[config.mk]
export PLATFORM = ihp-sg13g2
export DESIGN_NAME = spi_slave_fifo
export DESIGN_NICKNAME = d
export VERILOG_FILES = /design/src/rtl/spi_slave_fifo.sv
export SDC_FILE = /design/constraint.sdc
export NUM_CORES = 1
export LEC_CHECK = 0
export ABC_AREA = 0
export BUFFER_PORTS_ARGS = -buffer_cell sg13g2_buf_1
export CAP_MARGIN = 20
export CORE_MARGIN = 30
export CORE_UTILIZATION = 50
export CTS_BUF_LIST = sg13g2_buf_8
export DETAILED_ROUTE_END_ITERATION = 6
export PLACE_DENSITY = 0.78
export SYNTH_ARGS = -nofsm -noshare
export SYNTH_HDL_FRONTEND = slang
export SYNTH_SLANG_ARGS = --single-unit
[constraint.sdc]
create_clock -name clk -period 3.3 [get_ports clk]
set_clock_uncertainty 0.15 [all_clocks]
set_input_delay 0.825 -clock clk [delete_from_list [all_inputs] [get_ports clk]]
set_output_delay 0.825 -clock clk [all_outputs]
set_load 0.01 [all_outputs]
[src/rtl/spi_slave_fifo.sv]
// SPI slave, system-clock domain, oversampled inputs, TX/RX FIFOs.
// Optional: SPI_LSB_FIRST_EN selects LSB-first shifting (default MSB first).
module spi_slave_fifo #(
  parameter int DATA_WIDTH = 8,
  parameter int FIFO_DEPTH = 4,
  parameter int CPOL       = 0,
  parameter int CPHA       = 0
) (
  input  logic                  clk,
  input  logic                  rst_n,
  input  logic                  sclk,
  input  logic                  ss,
  input  logic                  mosi,
  output logic                  miso,
  output logic                  miso_oe,
  input  logic [DATA_WIDTH-1:0] tx_data,
  input  logic                  tx_wr,
  output logic                  tx_full,
  output logic                  tx_empty,
  output logic [DATA_WIDTH-1:0] rx_data,
  input  logic                  rx_rd,
  output logic                  rx_data_available,
  output logic                  rx_overrun,
  output logic                  tx_underrun,
  input  logic                  status_clr,
  output logic                  busy
);

  localparam int AW = $clog2(FIFO_DEPTH);
  localparam int CW = AW + 1;
  localparam int BW = $clog2(DATA_WIDTH);
  localparam logic IDLE_LVL = (CPOL != 0);
  localparam logic SMP_RISE = (CPOL == CPHA);
  localparam logic PHA0 = (CPHA == 0);

  typedef enum logic {IDLE, ACTIVE} state_e;

  state_e state_q, state_d;

  logic sclk_s1_q, sclk_s2_q, sclk_s3_q;
  logic ss_s1_q, ss_s2_q;
  logic mosi_s1_q, mosi_s2_q;

  logic [DATA_WIDTH-1:0] shift_q, rx_shift_q;
  logic [BW-1:0]         bit_cnt_q;
  logic                  push_pend_q, load_pend_q;

  logic [DATA_WIDTH-1:0] tx_mem_q [FIFO_DEPTH];
  logic [DATA_WIDTH-1:0] rx_mem_q [FIFO_DEPTH];
  logic [AW-1:0] tx_wp_q, tx_rp_q, rx_wp_q, rx_rp_q;
  logic [CW-1:0] tx_cnt_q, rx_cnt_q;
  logic          rx_ovr_q, tx_und_q;

  logic sclk_rise, sclk_fall, smp_edge, shf_edge;
  logic enter, act_ev, do_smp, do_shf, word_done;
  logic load, shift;
  logic tx_acc, tx_pop, rx_acc, rx_pop;
  logic [DATA_WIDTH-1:0] shift_nx, rx_shift_nx;

  // Two-flop synchronizers plus one history flop for sclk edges
  always_ff @(posedge clk or negedge rst_n) begin
    if (!rst_n) begin
      sclk_s1_q <= IDLE_LVL;
      sclk_s2_q <= IDLE_LVL;
      sclk_s3_q <= IDLE_LVL;
      ss_s1_q   <= 1'b1;
      ss_s2_q   <= 1'b1;
      mosi_s1_q <= 1'b0;
      mosi_s2_q <= 1'b0;
    end else begin
      sclk_s1_q <= sclk;
      sclk_s2_q <= sclk_s1_q;
      sclk_s3_q <= sclk_s2_q;
      ss_s1_q   <= ss;
      ss_s2_q   <= ss_s1_q;
      mosi_s1_q <= mosi;
      mosi_s2_q <= mosi_s1_q;
    end
  end

  assign sclk_rise = sclk_s2_q & ~sclk_s3_q;
  assign sclk_fall = ~sclk_s2_q & sclk_s3_q;
  assign smp_edge  = SMP_RISE ? sclk_rise : sclk_fall;
  assign shf_edge  = SMP_RISE ? sclk_fall : sclk_rise;

  // Frame state register
  always_ff @(posedge clk or negedge rst_n) begin
    if (!rst_n) state_q <= IDLE;
    else        state_q <= state_d;
  end

  // Frame next-state: follows synchronized slave select
  always_comb begin
    state_d = state_q;
    unique case (state_q)
      IDLE:   if (!ss_s2_q) state_d = ACTIVE;
      ACTIVE: if (ss_s2_q)  state_d = IDLE;
    endcase
  end

  assign enter     = (state_q == IDLE) & ~ss_s2_q;
  assign act_ev    = (state_q == ACTIVE) & ~ss_s2_q;
  assign do_smp    = act_ev & smp_edge;
  assign do_shf    = act_ev & shf_edge;
  assign word_done = do_smp & (bit_cnt_q == BW'(DATA_WIDTH - 1));

  // CPHA=0 must present the MSB before the first sample edge, so it
  // loads early and skips the trailing edge that closes each word.
  assign load  = PHA0 ? (enter | (act_ev & load_pend_q))
                      : (do_shf & (bit_cnt_q == '0));
  assign shift = do_shf & (bit_cnt_q != '0) & ~load;

`ifdef SPI_LSB_FIRST_EN
  assign shift_nx    = {1'b0, shift_q[DATA_WIDTH-1:1]};
  assign rx_shift_nx = {mosi_s2_q, rx_shift_q[DATA_WIDTH-1:1]};
  assign miso        = shift_q[0];
`else
  assign shift_nx    = {shift_q[DATA_WIDTH-2:0], 1'b0};
  assign rx_shift_nx = {rx_shift_q[DATA_WIDTH-2:0], mosi_s2_q};
  assign miso        = shift_q[DATA_WIDTH-1];
`endif

  assign miso_oe = (state_q == ACTIVE);
  assign busy    = (state_q == ACTIVE);

  // Shift registers, bit counter and deferred push/load strobes
  always_ff @(posedge clk or negedge rst_n) begin
    if (!rst_n) begin
      shift_q     <= '0;
      rx_shift_q  <= '0;
      bit_cnt_q   <= '0;
      push_pend_q <= 1'b0;
      load_pend_q <= 1'b0;
    end else begin
      push_pend_q <= word_done;
      load_pend_q <= PHA0 & word_done;
      if (load)       shift_q <= tx_empty ? '0 : tx_mem_q[tx_rp_q];
      else if (shift) shift_q <= shift_nx;
      if (do_smp) rx_shift_q <= rx_shift_nx;
      if (!act_ev)     bit_cnt_q <= '0;
      else if (do_smp) bit_cnt_q <= word_done ? '0 : bit_cnt_q + BW'(1);
    end
  end

  assign tx_full  = (tx_cnt_q == CW'(FIFO_DEPTH));
  assign tx_empty = (tx_cnt_q == '0);
  assign tx_acc   = tx_wr & ~tx_full;
  assign tx_pop   = load & ~tx_empty;

  // TX FIFO
  always_ff @(posedge clk or negedge rst_n) begin
    if (!rst_n) begin
      tx_wp_q  <= '0;
      tx_rp_q  <= '0;
      tx_cnt_q <= '0;
      for (int i = 0; i < FIFO_DEPTH; i++) tx_mem_q[i] <= '0;
    end else begin
      if (tx_acc) begin
        tx_mem_q[tx_wp_q] <= tx_data;
        tx_wp_q <= tx_wp_q + AW'(1);
      end
      if (tx_pop) tx_rp_q <= tx_rp_q + AW'(1);
      if (tx_acc && !tx_pop)      tx_cnt_q <= tx_cnt_q + CW'(1);
      else if (!tx_acc && tx_pop) tx_cnt_q <= tx_cnt_q - CW'(1);
    end
  end

  assign rx_data_available = (rx_cnt_q != '0);
  assign rx_data = rx_mem_q[rx_rp_q];
  assign rx_pop  = rx_rd & rx_data_available;
  assign rx_acc  = push_pend_q & ((rx_cnt_q != CW'(FIFO_DEPTH)) | rx_pop);

  // RX FIFO (first-word-fall-through head)
  always_ff @(posedge clk or negedge rst_n) begin
    if (!rst_n) begin
      rx_wp_q  <= '0;
      rx_rp_q  <= '0;
      rx_cnt_q <= '0;
      for (int i = 0; i < FIFO_DEPTH; i++) rx_mem_q[i] <= '0;
    end else begin
      if (rx_acc) begin
        rx_mem_q[rx_wp_q] <= rx_shift_q;
        rx_wp_q <= rx_wp_q + AW'(1);
      end
      if (rx_pop) rx_rp_q <= rx_rp_q + AW'(1);
      if (rx_acc && !rx_pop)      rx_cnt_q <= rx_cnt_q + CW'(1);
      else if (!rx_acc && rx_pop) rx_cnt_q <= rx_cnt_q - CW'(1);
    end
  end

  // Sticky error flags; a set event beats a clear
  always_ff @(posedge clk or negedge rst_n) begin
    if (!rst_n) begin
      rx_ovr_q <= 1'b0;
      tx_und_q <= 1'b0;
    end else begin
      if (push_pend_q && !rx_acc) rx_ovr_q <= 1'b1;
      else if (status_clr)        rx_ovr_q <= 1'b0;
      if (load && tx_empty)       tx_und_q <= 1'b1;
      else if (status_clr)        tx_und_q <= 1'b0;
    end
  end

  assign rx_overrun  = rx_ovr_q;
  assign tx_underrun = tx_und_q;

endmodule

[ihp-sg13g2_excerpts/config.mk]
# Some lines of ihp-sg13g2/config.mk
# A value set with ?= is a default, which the design's own settings replace.
export DONT_USE_CELLS += \
sg13g2_lgcp_1 \
sg13g2_sighold \
sg13g2_slgcp_1 \
sg13g2_dfrbp_2
export CORE_MARGIN ?= 17.5
export PLACE_DENSITY ?= 0.65
export MIN_ROUTING_LAYER    ?= Metal2
export MAX_ROUTING_LAYER    ?= Metal5
[ihp-sg13g2_excerpts/tech.lef]
# Some lines of ihp-sg13g2/lef/sg13g2_tech.lef
LAYER Metal2
  TYPE ROUTING ;
  DIRECTION VERTICAL ;
  PITCH 0.48 ;
  WIDTH 0.20 ;
END Metal2
LAYER Metal3
  TYPE ROUTING ;
  DIRECTION HORIZONTAL ;
  PITCH 0.42 ;
  WIDTH 0.20 ;
END Metal3
LAYER Metal4
  TYPE ROUTING ;
  DIRECTION VERTICAL ;
  PITCH 0.48 ;
  WIDTH 0.20 ;
END Metal4
LAYER Metal5
  TYPE ROUTING ;
  DIRECTION HORIZONTAL ;
  PITCH 0.42 ;
  WIDTH 0.20 ;
END Metal5
# Some lines of ihp-sg13g2/lef/sg13g2_stdcell.lef
SITE CoreSite
  CLASS CORE ;
  SIZE 0.48 BY 3.78 ;
END CoreSite
[ihp-sg13g2_excerpts/setRC.tcl]
# Some lines of ihp-sg13g2/setRC.tcl
# kohm/um and pF/um, for estimates until the routed wires are extracted.
set_layer_rc -layer Metal2 -resistance 2.53519E-03 -capacitance 1.69121E-04
set_layer_rc -layer Metal3 -resistance 1.54329E-03 -capacitance 1.82832E-04
set_layer_rc -layer Metal4 -resistance 6.31424E-04 -capacitance 1.66454E-04
set_layer_rc -layer Metal5 -resistance 6.84051E-04 -capacitance 8.57431E-05
set_wire_rc -signal -resistance 2.07259E-03 -capacitance 1.73072E-04
set_wire_rc -clock -resistance 2.48603E-03 -capacitance 1.44812E-04
[ihp-sg13g2_excerpts/cells.lib]
/* Excerpt of the cell library that the flow read, with its values unchanged. It holds, for a
   selection of cell families, the type with the most total area after synthesis (run 1). Some cells
   of the worst setup path after layout (run 1) are included. Delay tables are given for some arcs
   of that path. Where several tables fit an arc's edges, the slowest sets its delay; tables that
   set no delay on this path are left out. Other cells, attributes and tables are omitted. */
/* ihp-sg13g2/lib/sg13g2_stdcell_typ_1p20V_25C.lib */
library (sg13g2_stdcell_typ_1p20V_25C) {
  delay_model : table_lookup;
  capacitive_load_unit (1,pf);
  leakage_power_unit : "1pW";
  time_unit : "1ns";
  voltage_unit : "1V";
  nom_temperature : 25;
  nom_voltage : 1.2;
  operating_conditions (sg13g2_stdcell_typ_1p20V_25C) {
    process : 1;
    temperature : 25;
    voltage : 1.2;
  }
  lu_table_template (TIMING_DELAY_7x7ds1) {
    variable_1 : input_net_transition;
    variable_2 : total_output_net_capacitance;
  }
  cell (sg13g2_buf_1) {
    area : 7.2576;
    pin (X) {
      direction : "output";
      function : "A";
      timing () {
        related_pin : "A";
        timing_sense : positive_unate;
        timing_type : combinational;
        cell_fall (TIMING_DELAY_7x7ds1) {
          index_1 ("0.0186, 0.0966, 0.174, 0.3294, 0.6408, 1.263, 2.5074");
          index_2 ("0.001, 0.0234, 0.039, 0.0648, 0.108, 0.18, 0.3");
          values ( \
            "0.0526983, 0.107891, 0.142774, 0.200168, 0.296146, 0.455843, 0.722237", \
            "0.0854813, 0.142136, 0.177085, 0.234525, 0.330515, 0.491617, 0.756459", \
            "0.105421, 0.163464, 0.198522, 0.256115, 0.352066, 0.511884, 0.778005", \
            "0.132725, 0.194589, 0.229552, 0.287209, 0.383192, 0.54323, 0.809102", \
            "0.16867, 0.237272, 0.27227, 0.32979, 0.425438, 0.585066, 0.851331", \
            "0.212305, 0.292907, 0.329177, 0.387075, 0.482603, 0.641712, 0.908017", \
            "0.262584, 0.362418, 0.402889, 0.463657, 0.559591, 0.719389, 0.985341" \
          );
        }
      }
    }
    pin (A) {
      direction : "input";
      capacitance : 0.00226339;
    }
  }
  cell (sg13g2_buf_4) {
    area : 14.5152;
    cell_leakage_power : 337.354;
    pin (X) {
      direction : "output";
      function : "A";
    }
    pin (A) {
      direction : "input";
      capacitance : 0.00370215;
    }
  }
  cell (sg13g2_dfrbpq_1) {
    area : 48.9888;
    cell_leakage_power : 510.516;
    pin (Q) {
      direction : "output";
      function : "IQ";
      timing () {
        related_pin : "CLK";
        timing_sense : non_unate;
        timing_type : rising_edge;
        cell_rise (TIMING_DELAY_7x7ds1) {
          index_1 ("0.0186, 0.0966, 0.174, 0.3294, 0.6408, 1.263, 2.5074");
          index_2 ("0.001, 0.0234, 0.039, 0.0648, 0.108, 0.18, 0.3");
          values ( \
            "0.156312, 0.221556, 0.264872, 0.336742, 0.456284, 0.655461, 0.98727", \
            "0.193883, 0.259702, 0.303134, 0.374646, 0.494267, 0.693571, 1.02603", \
            "0.219552, 0.28525, 0.328671, 0.400172, 0.519756, 0.718981, 1.05283", \
            "0.258003, 0.323679, 0.367198, 0.438686, 0.558207, 0.75734, 1.0894", \
            "0.313349, 0.378983, 0.422406, 0.494019, 0.613563, 0.812697, 1.14462", \
            "0.389671, 0.455303, 0.498808, 0.570266, 0.689911, 0.889149, 1.22102", \
            "0.492522, 0.55849, 0.601935, 0.673454, 0.793027, 0.992345, 1.32417" \
          );
        }
      }
    }
    pin (CLK) {
      direction : "input";
      capacitance : 0.00276968;
    }
    pin (D) {
      direction : "input";
      capacitance : 0.00141962;
    }
    pin (RESET_B) {
      direction : "input";
      capacitance : 0.00508666;
    }
    ff (IQ,IQN) {
      clear : "RESET_B'";
      clocked_on : "CLK";
      next_state : "D";
    }
  }
  cell (sg13g2_mux2_1) {
    area : 18.144;
    cell_leakage_power : 246.339;
    pin (X) {
      direction : "output";
      function : "(!S*A0)+(S*A1)";
    }
    pin (A0) {
      direction : "input";
      capacitance : 0.00278055;
    }
    pin (A1) {
      direction : "input";
      capacitance : 0.00288461;
    }
    pin (S) {
      direction : "input";
      capacitance : 0.00505031;
    }
  }
  cell (sg13g2_mux4_1) {
    area : 38.1024;
    pin (X) {
      direction : "output";
      function : "(A0*(!S0*!S1))+(A1*(S0*!S1))+(A2*(!S0*S1))+(A3*(S0*S1))";
      timing () {
        related_pin : "S0";
        timing_sense : negative_unate;
        timing_type : combinational;
        when : "(A2 * !A3 * S1)";
        cell_fall (TIMING_DELAY_7x7ds1) {
          index_1 ("0.0186, 0.0966, 0.174, 0.3294, 0.6408, 1.263, 2.5074");
          index_2 ("0.001, 0.0234, 0.039, 0.0648, 0.108, 0.18, 0.3");
          values ( \
            "0.194835, 0.275779, 0.316005, 0.376246, 0.473544, 0.633285, 0.898353", \
            "0.234428, 0.315231, 0.355565, 0.416041, 0.513167, 0.672991, 0.938279", \
            "0.259685, 0.3404, 0.380296, 0.440952, 0.538142, 0.697789, 0.963171", \
            "0.296848, 0.377372, 0.417106, 0.477745, 0.574825, 0.734406, 0.999884", \
            "0.352369, 0.433161, 0.472763, 0.533236, 0.630368, 0.789764, 1.05485", \
            "0.432988, 0.514317, 0.554269, 0.61458, 0.711835, 0.871289, 1.13639", \
            "0.545097, 0.628162, 0.66899, 0.729649, 0.827378, 0.987331, 1.25271" \
          );
        }
      }
    }
    pin (A0) {
      direction : "input";
      capacitance : 0.0027824;
    }
    pin (A1) {
      direction : "input";
      capacitance : 0.00275974;
    }
    pin (A2) {
      direction : "input";
      capacitance : 0.00278105;
    }
    pin (A3) {
      direction : "input";
      capacitance : 0.00284281;
    }
    pin (S0) {
      direction : "input";
      capacitance : 0.00824878;
    }
    pin (S1) {
      direction : "input";
      capacitance : 0.00501805;
    }
  }
  cell (sg13g2_o21ai_1) {
    area : 9.072;
    cell_leakage_power : 126.64;
    pin (Y) {
      direction : "output";
      function : "!((A1+A2)*B1)";
    }
    pin (A1) {
      direction : "input";
      capacitance : 0.00337155;
    }
    pin (A2) {
      direction : "input";
      capacitance : 0.0033406;
    }
    pin (B1) {
      direction : "input";
      capacitance : 0.00320963;
    }
  }
  cell (sg13g2_xnor2_1) {
    area : 14.5152;
    cell_leakage_power : 194.767;
    pin (Y) {
      direction : "output";
      function : "!(A^B)";
    }
    pin (A) {
      direction : "input";
      capacitance : 0.00562179;
    }
    pin (B) {
      direction : "input";
      capacitance : 0.00508831;
    }
  }
}
== Use of the excerpt's cells after synthesis (run 1) ==
Instances and area
  dfrbpq_1: number 108, area of all instances 5290.8 um^2
  mux2_1: number 81, area of all instances 1469.7 um^2
  mux4_1: number 16, area of all instances 609.6 um^2
  buf_4: number 11, area of all instances 159.7 um^2
  xnor2_1: number 10, area of all instances 145.2 um^2
  o21ai_1: number 15, area of all instances 136.1 um^2
  buf_1: number 3, area of all instances 21.8 um^2
  types not in the excerpt (23): number 111, area of all instances 1050.4 um^2
  total: number 355, area of all instances 8883.2 um^2

== Cell delays on the worst setup path of the routed design (run 1) ==
With extracted wires. A load is pins plus wire; the timer also models wire resistance, so a delay can differ from the table's value at that load.
Start of the path
  kind: register -> output
  clock arrival at the launching flip-flop: 0.2301 ns
Arcs
  dfrbpq_1: timing arc CLK to Q, edges rise to rise, wire delay to the input 0.0000 ns, input slew 0.0327 ns, fanout 3, load capacitance 0.0152 pF, arc delay 0.2043 ns, output arrival 0.4344 ns
  buf_1: timing arc A to X, edges rise to rise, wire delay to the input 0.0002 ns, input slew 0.0698 ns, fanout 8, load capacitance 0.1013 pF, arc delay 0.3531 ns, output arrival 0.7876 ns
  mux4_1: timing arc S0 to X, edges rise to fall, wire delay to the input 0.0032 ns, input slew 0.4142 ns, fanout 1, load capacitance 0.0042 pF, arc delay 0.3235 ns, output arrival 1.1143 ns
  buf_1: timing arc A to X, edges fall to fall, wire delay to the input 0.0000 ns, input slew 0.0494 ns, fanout 1, load capacitance 0.0147 pF, arc delay 0.0997 ns, output arrival 1.2141 ns
End of the path
  data arrival time: 1.2143 ns
  data required time: 2.3250 ns
  setup slack: 1.1107 ns

==> results.yml, run 1 <==
synth:
  synth_comb_area_leader: "multiplexers"
  ys_ff_latch: 108
  synthDistinctLibCells: 30
  synth_compound_area_share_pct: 3.37
  seq_area_frac_synth_pct: 59.6
  synthTopCellsByArea: "dfrbpq_1 60%, mux2_1 17%, mux4_1 6.9%"
  syn-cell-area_sq_um: 8880
  synth_nets: 371
  yosys.area_share.simple_pct: 6.47
  avgSynthCellArea_sq_um: 25.0
  yosys.area.top_type_share_pct: 59.6
  synthCells: 355
  ys_warn_count: 1
  synthMuxAreaShare_pct: 23.4
  post_synth_xor_area_fraction_pct: 1.96
  yosysTopAreaCell: "dfrbpq_1"
cells_and_area:
  fill_cells: 886
  utilization_pct: 53.3
  finalNetCount: 425
  final_common_cell: "dfrbpq_1"
  drive_gt1_share_pct: 4.38
  antenna_cells: 0
  layout_common_cells: "108 x dfrbpq_1, 81 x mux2_1, 62 x buf_1"
  syn_to_final_growth_pct: 5.64
  fin_cells: 411
hold_path:
  min_from: "mosi_s1_q$_DFF_PN0_"
  hp-class: "register to register"
clock_tree:
  cts_sinks: 108
  clockBufferDepth: 2
  cts.root.buffer_cell: "buf_8"
  tritoncts: "done"
  clk-insertion-delay-late_ns: 0.23
  ctsResizeCount: 0
  cts_max_level: 4
  cts_buffers: 17
  cts_hold_buffers: 0
  cts.clk_slew.worst_paths_ns: 0.03
  cts_setup_buffers: 0
setup_path:
  path_max_fanout: 8
  crit_slowest_cell: "buf_1"
  r2r_slack_ns: 1.54
  cp_data_arrival_time_ns: 1.21
  path_common_cell: "buf_1"
  crit_required_ns: 2.32
  crit_start: "rx_rp_q[0]$_DFFE_PN0P_"
  crit_chain: "buf_1 > mux4_1 > buf_1"
  start_kind: "register"
  crit_type: "register to output port"
  slowest_delay_ns: 0.35
  endpoint_kind: "output port"
  r2r-start: "rx_cnt_q[1]$_DFFE_PN0P_"
die:
  core_area_sq_um: 17600
  die_y_microns: 193
  dieArea_sq_um: 37400
  start_util_pct: 50.5
  die_w_microns: 193
  tap_cells: 0
  num_rows: 35
  io_pins: 32
routing:
  routed_wl_microns: 12300
  avgRoutedWirePerCell_microns: 30.0
  dr.pass1.iters: 5
  vias_per_cell: 6.64
  antenna_left: 0
  first_iter_violations: 89
  num_vias: 2729
  drc: 0
timing:
  drv_fanout: 1
  setup_viol_count_final: 0
  fin_setup_tns_ns: 0
  finalCritPeriodShare_pct: 66.3
  finalCriticalPeriod_ns: 2.19
  fmax_ghz: 0.457
  finalHoldViolCount: 0
  worst_slew_pin_slew_ns: 0.725
  setup_ws_ns: 1.11
  drv_slew: 0
  maxSlewHeadroom_pct: 71.1
  rsz0062_at_grt: "false"
pwr:
  total_power_mw: 3.75
  p_leak_nw: 575
  p_per_area_nw_per_um2: 400
  vdd_ir_drop_max_mv: 2.59
status:
  violations: "fanout limit"
  status: "finished, violations left"
global_route:
  antenna_found_initial: 0
  grt_pass1_vias: 3013
  grt_pass1_wl_microns: 19900
  grt_max_degree: 17
  grt_usage_pct: 4.70
  grt-ovfl-total: 0
place:
  hpwl_microns: 9280
  place_inst: 390
  preCtsSetupSlack_ns: 1.00
  io_buffers: 31
  place.gp.congestion: 0.485
job:
  cap_violations: 0
path summary, 6_finish.rpt:
check | end | depth (start not counted)
setup / recovery | rx_data[0] | 3
hold / removal | mosi_s2_q$_DFF_PN0_ | 0
setup reg to reg | rx_mem_q[15]$_DFFE_PN0P_ | 5
hold reg to reg | mosi_s2_q$_DFF_PN0_ | 0
max in group asynchronous | tx_mem_q[27]$_DFFE_PN0P_ | 4
min in group asynchronous | mosi_s1_q$_DFF_PN0_ | 1
layer usage:
layer	GRT usage [%]	routed length, microns	vias to the layer above
Metal2	11.9	6990	1222
Metal4	0.0481	105	4
Metal5	0	53	-
Metal3	7.37	5160	30
Metal1	-	-	1473
through the flow:
stage	instance area, sq um	hold WS, ns
floorplan	8880	0.0336
global placement	8960	0.0344
detailed placement	8960	0.0342
CTS	9380	0.0438
global route	9380	0.0523
finish	9380	0.0435
final cells by class:
class                      instances  area [sq um]  area share, %
sequential                       108          5290           56.4
multi-input combinational        203          3130           33.3
timing repair buffer              62           450           4.80
clock buffer                      17           401           4.27
inverter                          17          92.5          0.986
clock inverter                     4          21.8          0.232
Yosys cell counts:
cell / instances
nor2_1: 12
mux4_1: 16
nand3_1: 5
mux2_1: 81
and2_1: 3
buf_8: 5
buf_2: 8
xnor2_1: 10
and4_1: 1
nand2_1: 9
nand2b_1: 6
nor4_1: 1
a221oi_1: 1
nand2_2: 1
buf_4: 11
or3_1: 1
inv_1: 17
nand3b_1: 1
a21o_1: 2
o21ai_1: 15
dfrbpq_1: 108
a21oi_1: 10
nor2b_1: 5
buf_1: 3
nand4_1: 8
nor3_1: 5
xor2_1: 2
or2_1: 2
a22oi_1: 3
and3_1: 3
flip-flops by register name, summed over array words and instances, names as in the netlist, 2 cells and up:
name / cells
rx_mem_q: 32
rx_shift_q: 8
rx_wp_q: 2
shift_q: 8
rx_rp_q: 2
rx_cnt_q: 3
bit_cnt_q: 3
tx_wp_q: 2
tx_mem_q: 32
tx_rp_q: 2
tx_cnt_q: 3
worst max-delay path: cells and delay by family, from the launching register on:
kind                   cells  cell delay (ns)
flip-flops                 1             0.20
multiplexers               1             0.32
buffers and inverters      2             0.45
power by group:
part / switching (mW) / total [mW] / internal, mW
registers: 0.158 / 2.37 / 2.21
logic: 0.241 / 0.706 / 0.466
clock network: 0.296 / 0.676 / 0.379
total: 0.694 / 3.75 / 3.06
cells by family after synthesis:
kind of cell,after synthesis
AND/OR/NAND/NOR,63
multiplexers,97
flip-flops,108
buffers and inverters,44
XOR/XNOR,12
AO/OA/AOI/OAI,31
No activity file was read; power rests on OpenSTA's default activity.
==> inputs of run 2 (changes only) <==
ABC_AREA = 1   (was 0)
PLACE_DENSITY = 0.81   (was 0.78)
clock period = 1.8 ns   (was 3.3 ns; I/O delays follow)
==> run 2 against run 1 <==
  * The run still ends with fanout limit unresolved
  * Register-to-register slack got worse by 1.1 ns
  * Power increased by 85%
  * Wire length increased by 28%
  * Global-route usage increased by 0.90 points
  * Critical path depth increased by 2
  * Combinational power increased by 94%
  * Clock-buffer cell count unchanged
  * Final cell count increased by 62%
  * Core utilization increased by 2.5 points
  * Synthesized area increased by 4.6%
  * Critical endpoint is now rx_data[5]
==> results.yml, run 2 <==
clock_tree:
  cts_hold_buffers: 0
  clk-insertion-delay-late_ns: 0.23
  cts.clk_slew.worst_paths_ns: 0.03
  cts_max_level: 4
  cts_sinks: 108
  cts_setup_buffers: 0
  clockBufferDepth: 2
  cts.root.buffer_cell: "buf_8"
  ctsResizeCount: 0
  cts_buffers: 17
  tritoncts: "done"
die:
  tap_cells: 0
  start_util_pct: 51.7
  dieArea_sq_um: 38500
  die_w_microns: 196
  core_area_sq_um: 18000
  die_y_microns: 196
  num_rows: 35
  io_pins: 32
cells_and_area:
  fill_cells: 956
  drive_gt1_share_pct: 7.36
  finish.instance_area_sq_um: 10000
  antenna_cells: 0
  ff_latch_area_sq_um: 5290
  syn_to_final_growth_pct: 7.99
  layout_common_cells: "250 x nand2_1, 108 x dfrbpq_1, 69 x buf_1"
  largestRegisters: "rx_mem_q (32), tx_mem_q (32)"
  final_common_cell: "nand2_1"
  multi_input_area_sq_um: 3530
  finalNetCount: 680
pwr:
  vdd_ir_drop_max_mv: 6.82
  p_per_area_nw_per_um2: 692
  p_leak_nw: 548
setup_path:
  reg2reg_depth: 5
  crit_required_ns: 1.20
  r2r-start: "busy$_DFF_PN0_"
  endpoint_kind: "output port"
  start_kind: "register"
  crit_type: "register to output port"
  worstReg2RegEnd: "rx_shift_q[3]$_DFFE_PN0P_"
  r2r_slack_ns: 0.41
  cp_data_arrival_time_ns: 1.01
  path_max_fanout: 8
  crit_start: "rx_rp_q[0]$_DFFE_PN0P_"
timing:
  finalCritPeriodShare_pct: 89.5
  setup_ws_ns: 0.189
  whs_ns: 0.0418
  fin_setup_tns_ns: 0
  rsz0062_at_grt: "false"
  drv_slew: 0
  fmax_ghz: 0.621
  maxSlewHeadroom_pct: 80.6
  drv_fanout: 1
  finalHoldViolCount: 0
  finalCriticalPeriod_ns: 1.61
  setup_viol_count_final: 0
  worst_slew_pin_slew_ns: 0.487
routing:
  first_iter_violations: 192
  antenna_left: 0
  vias_per_cell: 6.05
  num_vias: 4032
  dr.pass1.iters: 6
  avgRoutedWirePerCell_microns: 23.7
  routed_wl_microns: 15800
  drc: 0
place:
  io_buffers: 31
  hpwl_microns: 12100
  place.gp.congestion: 0.483
  preCtsSetupSlack_ns: 0.243
  place_area_sq_um: 9610
job:
  cap_violations: 0
synth:
  ys_warn_count: 1
  syn-cell-area_sq_um: 9290
  synth_ff_type: "dfrbpq_1"
  avgSynthCellArea_sq_um: 15.7
  synth.most_common_cell: "nand2_1"
  ys_ff_latch: 108
  synth_commonest_cells: "250 x nand2_1, 108 x dfrbpq_1, 51 x nand3_1"
  synthDistinctLibCells: 24
  yosys.area.top_type_share_pct: 57.0
  synth_nets: 609
  seq_area_frac_synth_pct: 57.0
  synthCells: 593
  yosysTopAreaCell: "dfrbpq_1"
  synthTopCellsByArea: "dfrbpq_1 57%, nand2_1 20%, nand3_1 5.0%"
global_route:
  antenna_found_initial: 0
  grt_usage_pct: 5.59
  grt_pass1_wl_microns: 25600
  grt_pass1_vias: 4166
  grt_max_degree: 17
  grt-ovfl-total: 0
hold_path:
  holdPathStages: 0
  hp-class: "register to register"
  min_to: "mosi_s2_q$_DFF_PN0_"
  min_from: "mosi_s1_q$_DFF_PN0_"
status:
  status: "finished, violations left"
  violations: "fanout limit"
==> run 2: routing by layer <==
layer	up-vias	wire [microns]	GRT usage [%]
Metal4	2	228	0.0454
Metal1	2125	-	-
Metal3	62	6400	8.20
Metal5	-	8	0
Metal2	1843	9170	14.9
==> run 2: metrics by stage <==
step | cells | total power [mW] | util [%]
after floorplan | 593 | 5.27 | -
after global placement | 645 | 5.63 | 53.5
after detailed placement | 645 | 5.71 | 53.5
after CTS | 666 | 6.96 | 55.8
after global routing | 666 | 7.26 | 55.8
final | 666 | 6.94 | 55.8
==> run 2: logic make-up after synthesis <==
kind of cell,count (synthesis),share of synthesized area (%)
AOI/OAI and AO/OA,63,6.42
and+or+nand+nor,357,30.2
xor gates and xnor gates,9,1.41
buffers and inverters,56,5.02
DFF,108,57.0
==> run 2: how the worst max path moves through the flow <==
stage,endpoint
detailed placement,rx_mem_q[23]$_DFFE_PN0P_
global route,rx_data[5]
finish,rx_data[5]
global placement,rx_mem_q[21]$_DFFE_PN0P_
floorplan,rx_data[5]
CTS,rx_data[5]
==> run 2: layout make-up <==
type	instances	area share, %
flip-flops and latches	108	52.7
clock buffers	17	4.00
clock inverters	4	0.217
repair buffers	75	5.82
inverters	33	2.01
multi-input cells	429	35.2
==> run 2: power breakdown <==
| part | internal (mW) | switching, mW |
|---|---|---|
| sequential | 4.04 | 0.284 |
| combinational | 0.521 | 0.847 |
| clock | 0.695 | 0.554 |
| total | 5.26 | 1.68 |
==> run 2: worst max-delay path: stages (launching register included) <==
cell      delay, ns
dfrbpq_1       0.23
inv_1          0.07
buf_1          0.16
nand2_1        0.08
a22oi_1        0.11
buf_1          0.13
==> inputs of run 3 (changes only) <==
BUFFER_PORTS_ARGS = -buffer_cell sg13g2_buf_2   (was -buffer_cell sg13g2_buf_1)
==> run 3 against run 2 <==
  * The run still ends with fanout limit unresolved
  * Setup slack worse by 0.042 ns
  * Fmax down 2.5%
  * Worst hold slack about the same
  * Flip-flop and latch count unchanged
  * Clock power about the same
  * Non-clock buffer count up 6
  * Register-to-register slack about the same
  * Critical path type unchanged
  * Critical endpoint is now rx_data[2]
==> results.yml, run 3 (synthesis results as in run 2) <==
pwr:
  clockPowerShare_pct: 17.9
  p_per_area_nw_per_um2: 689
  p_leak_nw: 546
  power_frac_seq_pct: 61.9
  power.share.switching_pct: 24.1
  p_switching_mw: 1.68
  pwr-share-comb_pct: 20.2
  vdd_ir_drop_max_mv: 9.30
  p_int_mw: 5.28
die:
  start_util_pct: 51.7
  die_w_microns: 196
  num_rows: 35
  dieArea_sq_um: 38500
  tap_cells: 0
  core_area_sq_um: 18000
  die_y_microns: 196
  io_pins: 32
clock_tree:
  cts_hold_buffers: 0
  cts.clk_slew.worst_paths_ns: 0.03
  cts_sinks: 108
  cts.root.buffer_cell: "buf_8"
  ctsResizeCount: 0
  cts_buffers: 17
  clk-insertion-delay-late_ns: 0.23
  cts_max_level: 4
  tritoncts: "done"
  cts_setup_buffers: 0
  clockBufferDepth: 2
global_route:
  grt_pass1_wl_microns: 25400
  grt-ovfl-total: 0
  grt_usage_pct: 5.58
  grt_max_degree: 17
  grt_pass1_vias: 4097
  antenna_found_initial: 0
timing:
  fmax_ghz: 0.605
  maxSlewHeadroom_pct: 82.7
  whs_ns: 0.0422
  finalCritPeriodShare_pct: 91.8
  rsz0062_at_grt: "false"
  finalHoldViolCount: 0
  drv_slew: 0
  fin_setup_tns_ns: 0
  finalCriticalPeriod_ns: 1.65
  setup_viol_count_final: 0
  drv_fanout: 1
  worst_slew_pin_slew_ns: 0.434
cells_and_area:
  finish.instance_area_sq_um: 10100
  fill_cells: 959
  ff_latch_area_sq_um: 5290
  utilization_pct: 56.2
  largestRegisters: "rx_mem_q (32), tx_mem_q (32)"
  antenna_cells: 0
  syn_to_final_growth_pct: 8.81
  final_common_cell: "nand2_1"
  fin_cells: 672
  layout_common_cells: "250 x nand2_1, 108 x dfrbpq_1, 51 x nand3_1"
  drive_gt1_share_pct: 11.5
  multi_input_area_sq_um: 3530
  finalNetCount: 686
place:
  io_buffers: 31
  place.gp.congestion: 0.483
  place_inst: 651
  place_area_sq_um: 9680
  hpwl_microns: 12000
routing:
  num_vias: 4080
  avgRoutedWirePerCell_microns: 23.5
  dr.pass1.iters: 4
  drc: 0
  first_iter_violations: 223
  vias_per_cell: 6.07
  antenna_left: 0
  routed_wl_microns: 15800
status:
  violations: "fanout limit"
  status: "finished, violations left"
setup_path:
  path_max_fanout: 8
  start_kind: "register"
  crit_required_ns: 1.20
  endpoint_kind: "output port"
  cp_data_arrival_time_ns: 1.05
  crit_start: "rx_rp_q[0]$_DFFE_PN0P_"
  crit_type: "register to output port"
  r2r-start: "busy$_DFF_PN0_"
hold_path:
  hp-class: "register to register"
  min_from: "mosi_s1_q$_DFF_PN0_"
job:
  cap_violations: 0
==> run 3: cell type report <==
type	count	area share [%]
clock buffer	17	3.97
clock inverter	4	0.215
inverter	33	1.99
multi-input combinational	429	34.9
sequential	108	52.4
timing repair buffer	81	6.54
==> run 3: power by group through the flow <==
stage / clock network, mW / registers (mW) / logic [mW]
after CTS: 1.27 / 4.31 / 1.42
after floorplan: 0 / 4.25 / 1.02
after detailed placement: 0 / 4.34 / 1.41
after global placement: 0 / 4.33 / 1.34
after global routing: 1.35 / 4.36 / 1.59
final: 1.25 / 4.31 / 1.40
==> run 3: worst paths after layout <==
path	to	slack, ns	cells past startpoint
worst max-delay path	rx_data[2]	0.15	5
worst min-delay path	mosi_s2_q$_DFF_PN0_	0.04	0
worst max register to register	rx_shift_q[6]$_DFFE_PN0P_	0.40	5
worst min register to register	mosi_s2_q$_DFF_PN0_	0.04	0
max in group asynchronous	tx_mem_q[21]$_DFFE_PN0P_	0.72	3
min in group asynchronous	rx_shift_q[7]$_DFFE_PN0P_	0.31	1
==> run 3: per-stage QoR <==
stage / power (mW) / setup WS [ns]
after floorplan: 5.27 / 0.535
after global placement: 5.67 / 0.349
after detailed placement: 5.75 / 0.310
after CTS: 7.00 / 0.131
after global routing: 7.30 / 0.0232
final: 6.97 / 0.147
==> run 3: critical path, cell delays in order, from the launching register on <==
cell and delay, ns:
dfrbpq_1 0.24, inv_1 0.08, buf_1 0.18, nand2_1 0.10, a22oi_1 0.10, buf_2 0.11
==> run 3: per-layer routing <==
metal / global-route usage (%) / wire (microns) / vias to the layer above
Metal1: - / - / 2152
Metal2: 14.6 / 8660 / 1831
Metal3: 8.42 / 6570 / 97
Metal4: 0 / 563 / 0
Metal5: 0 / 0 / -
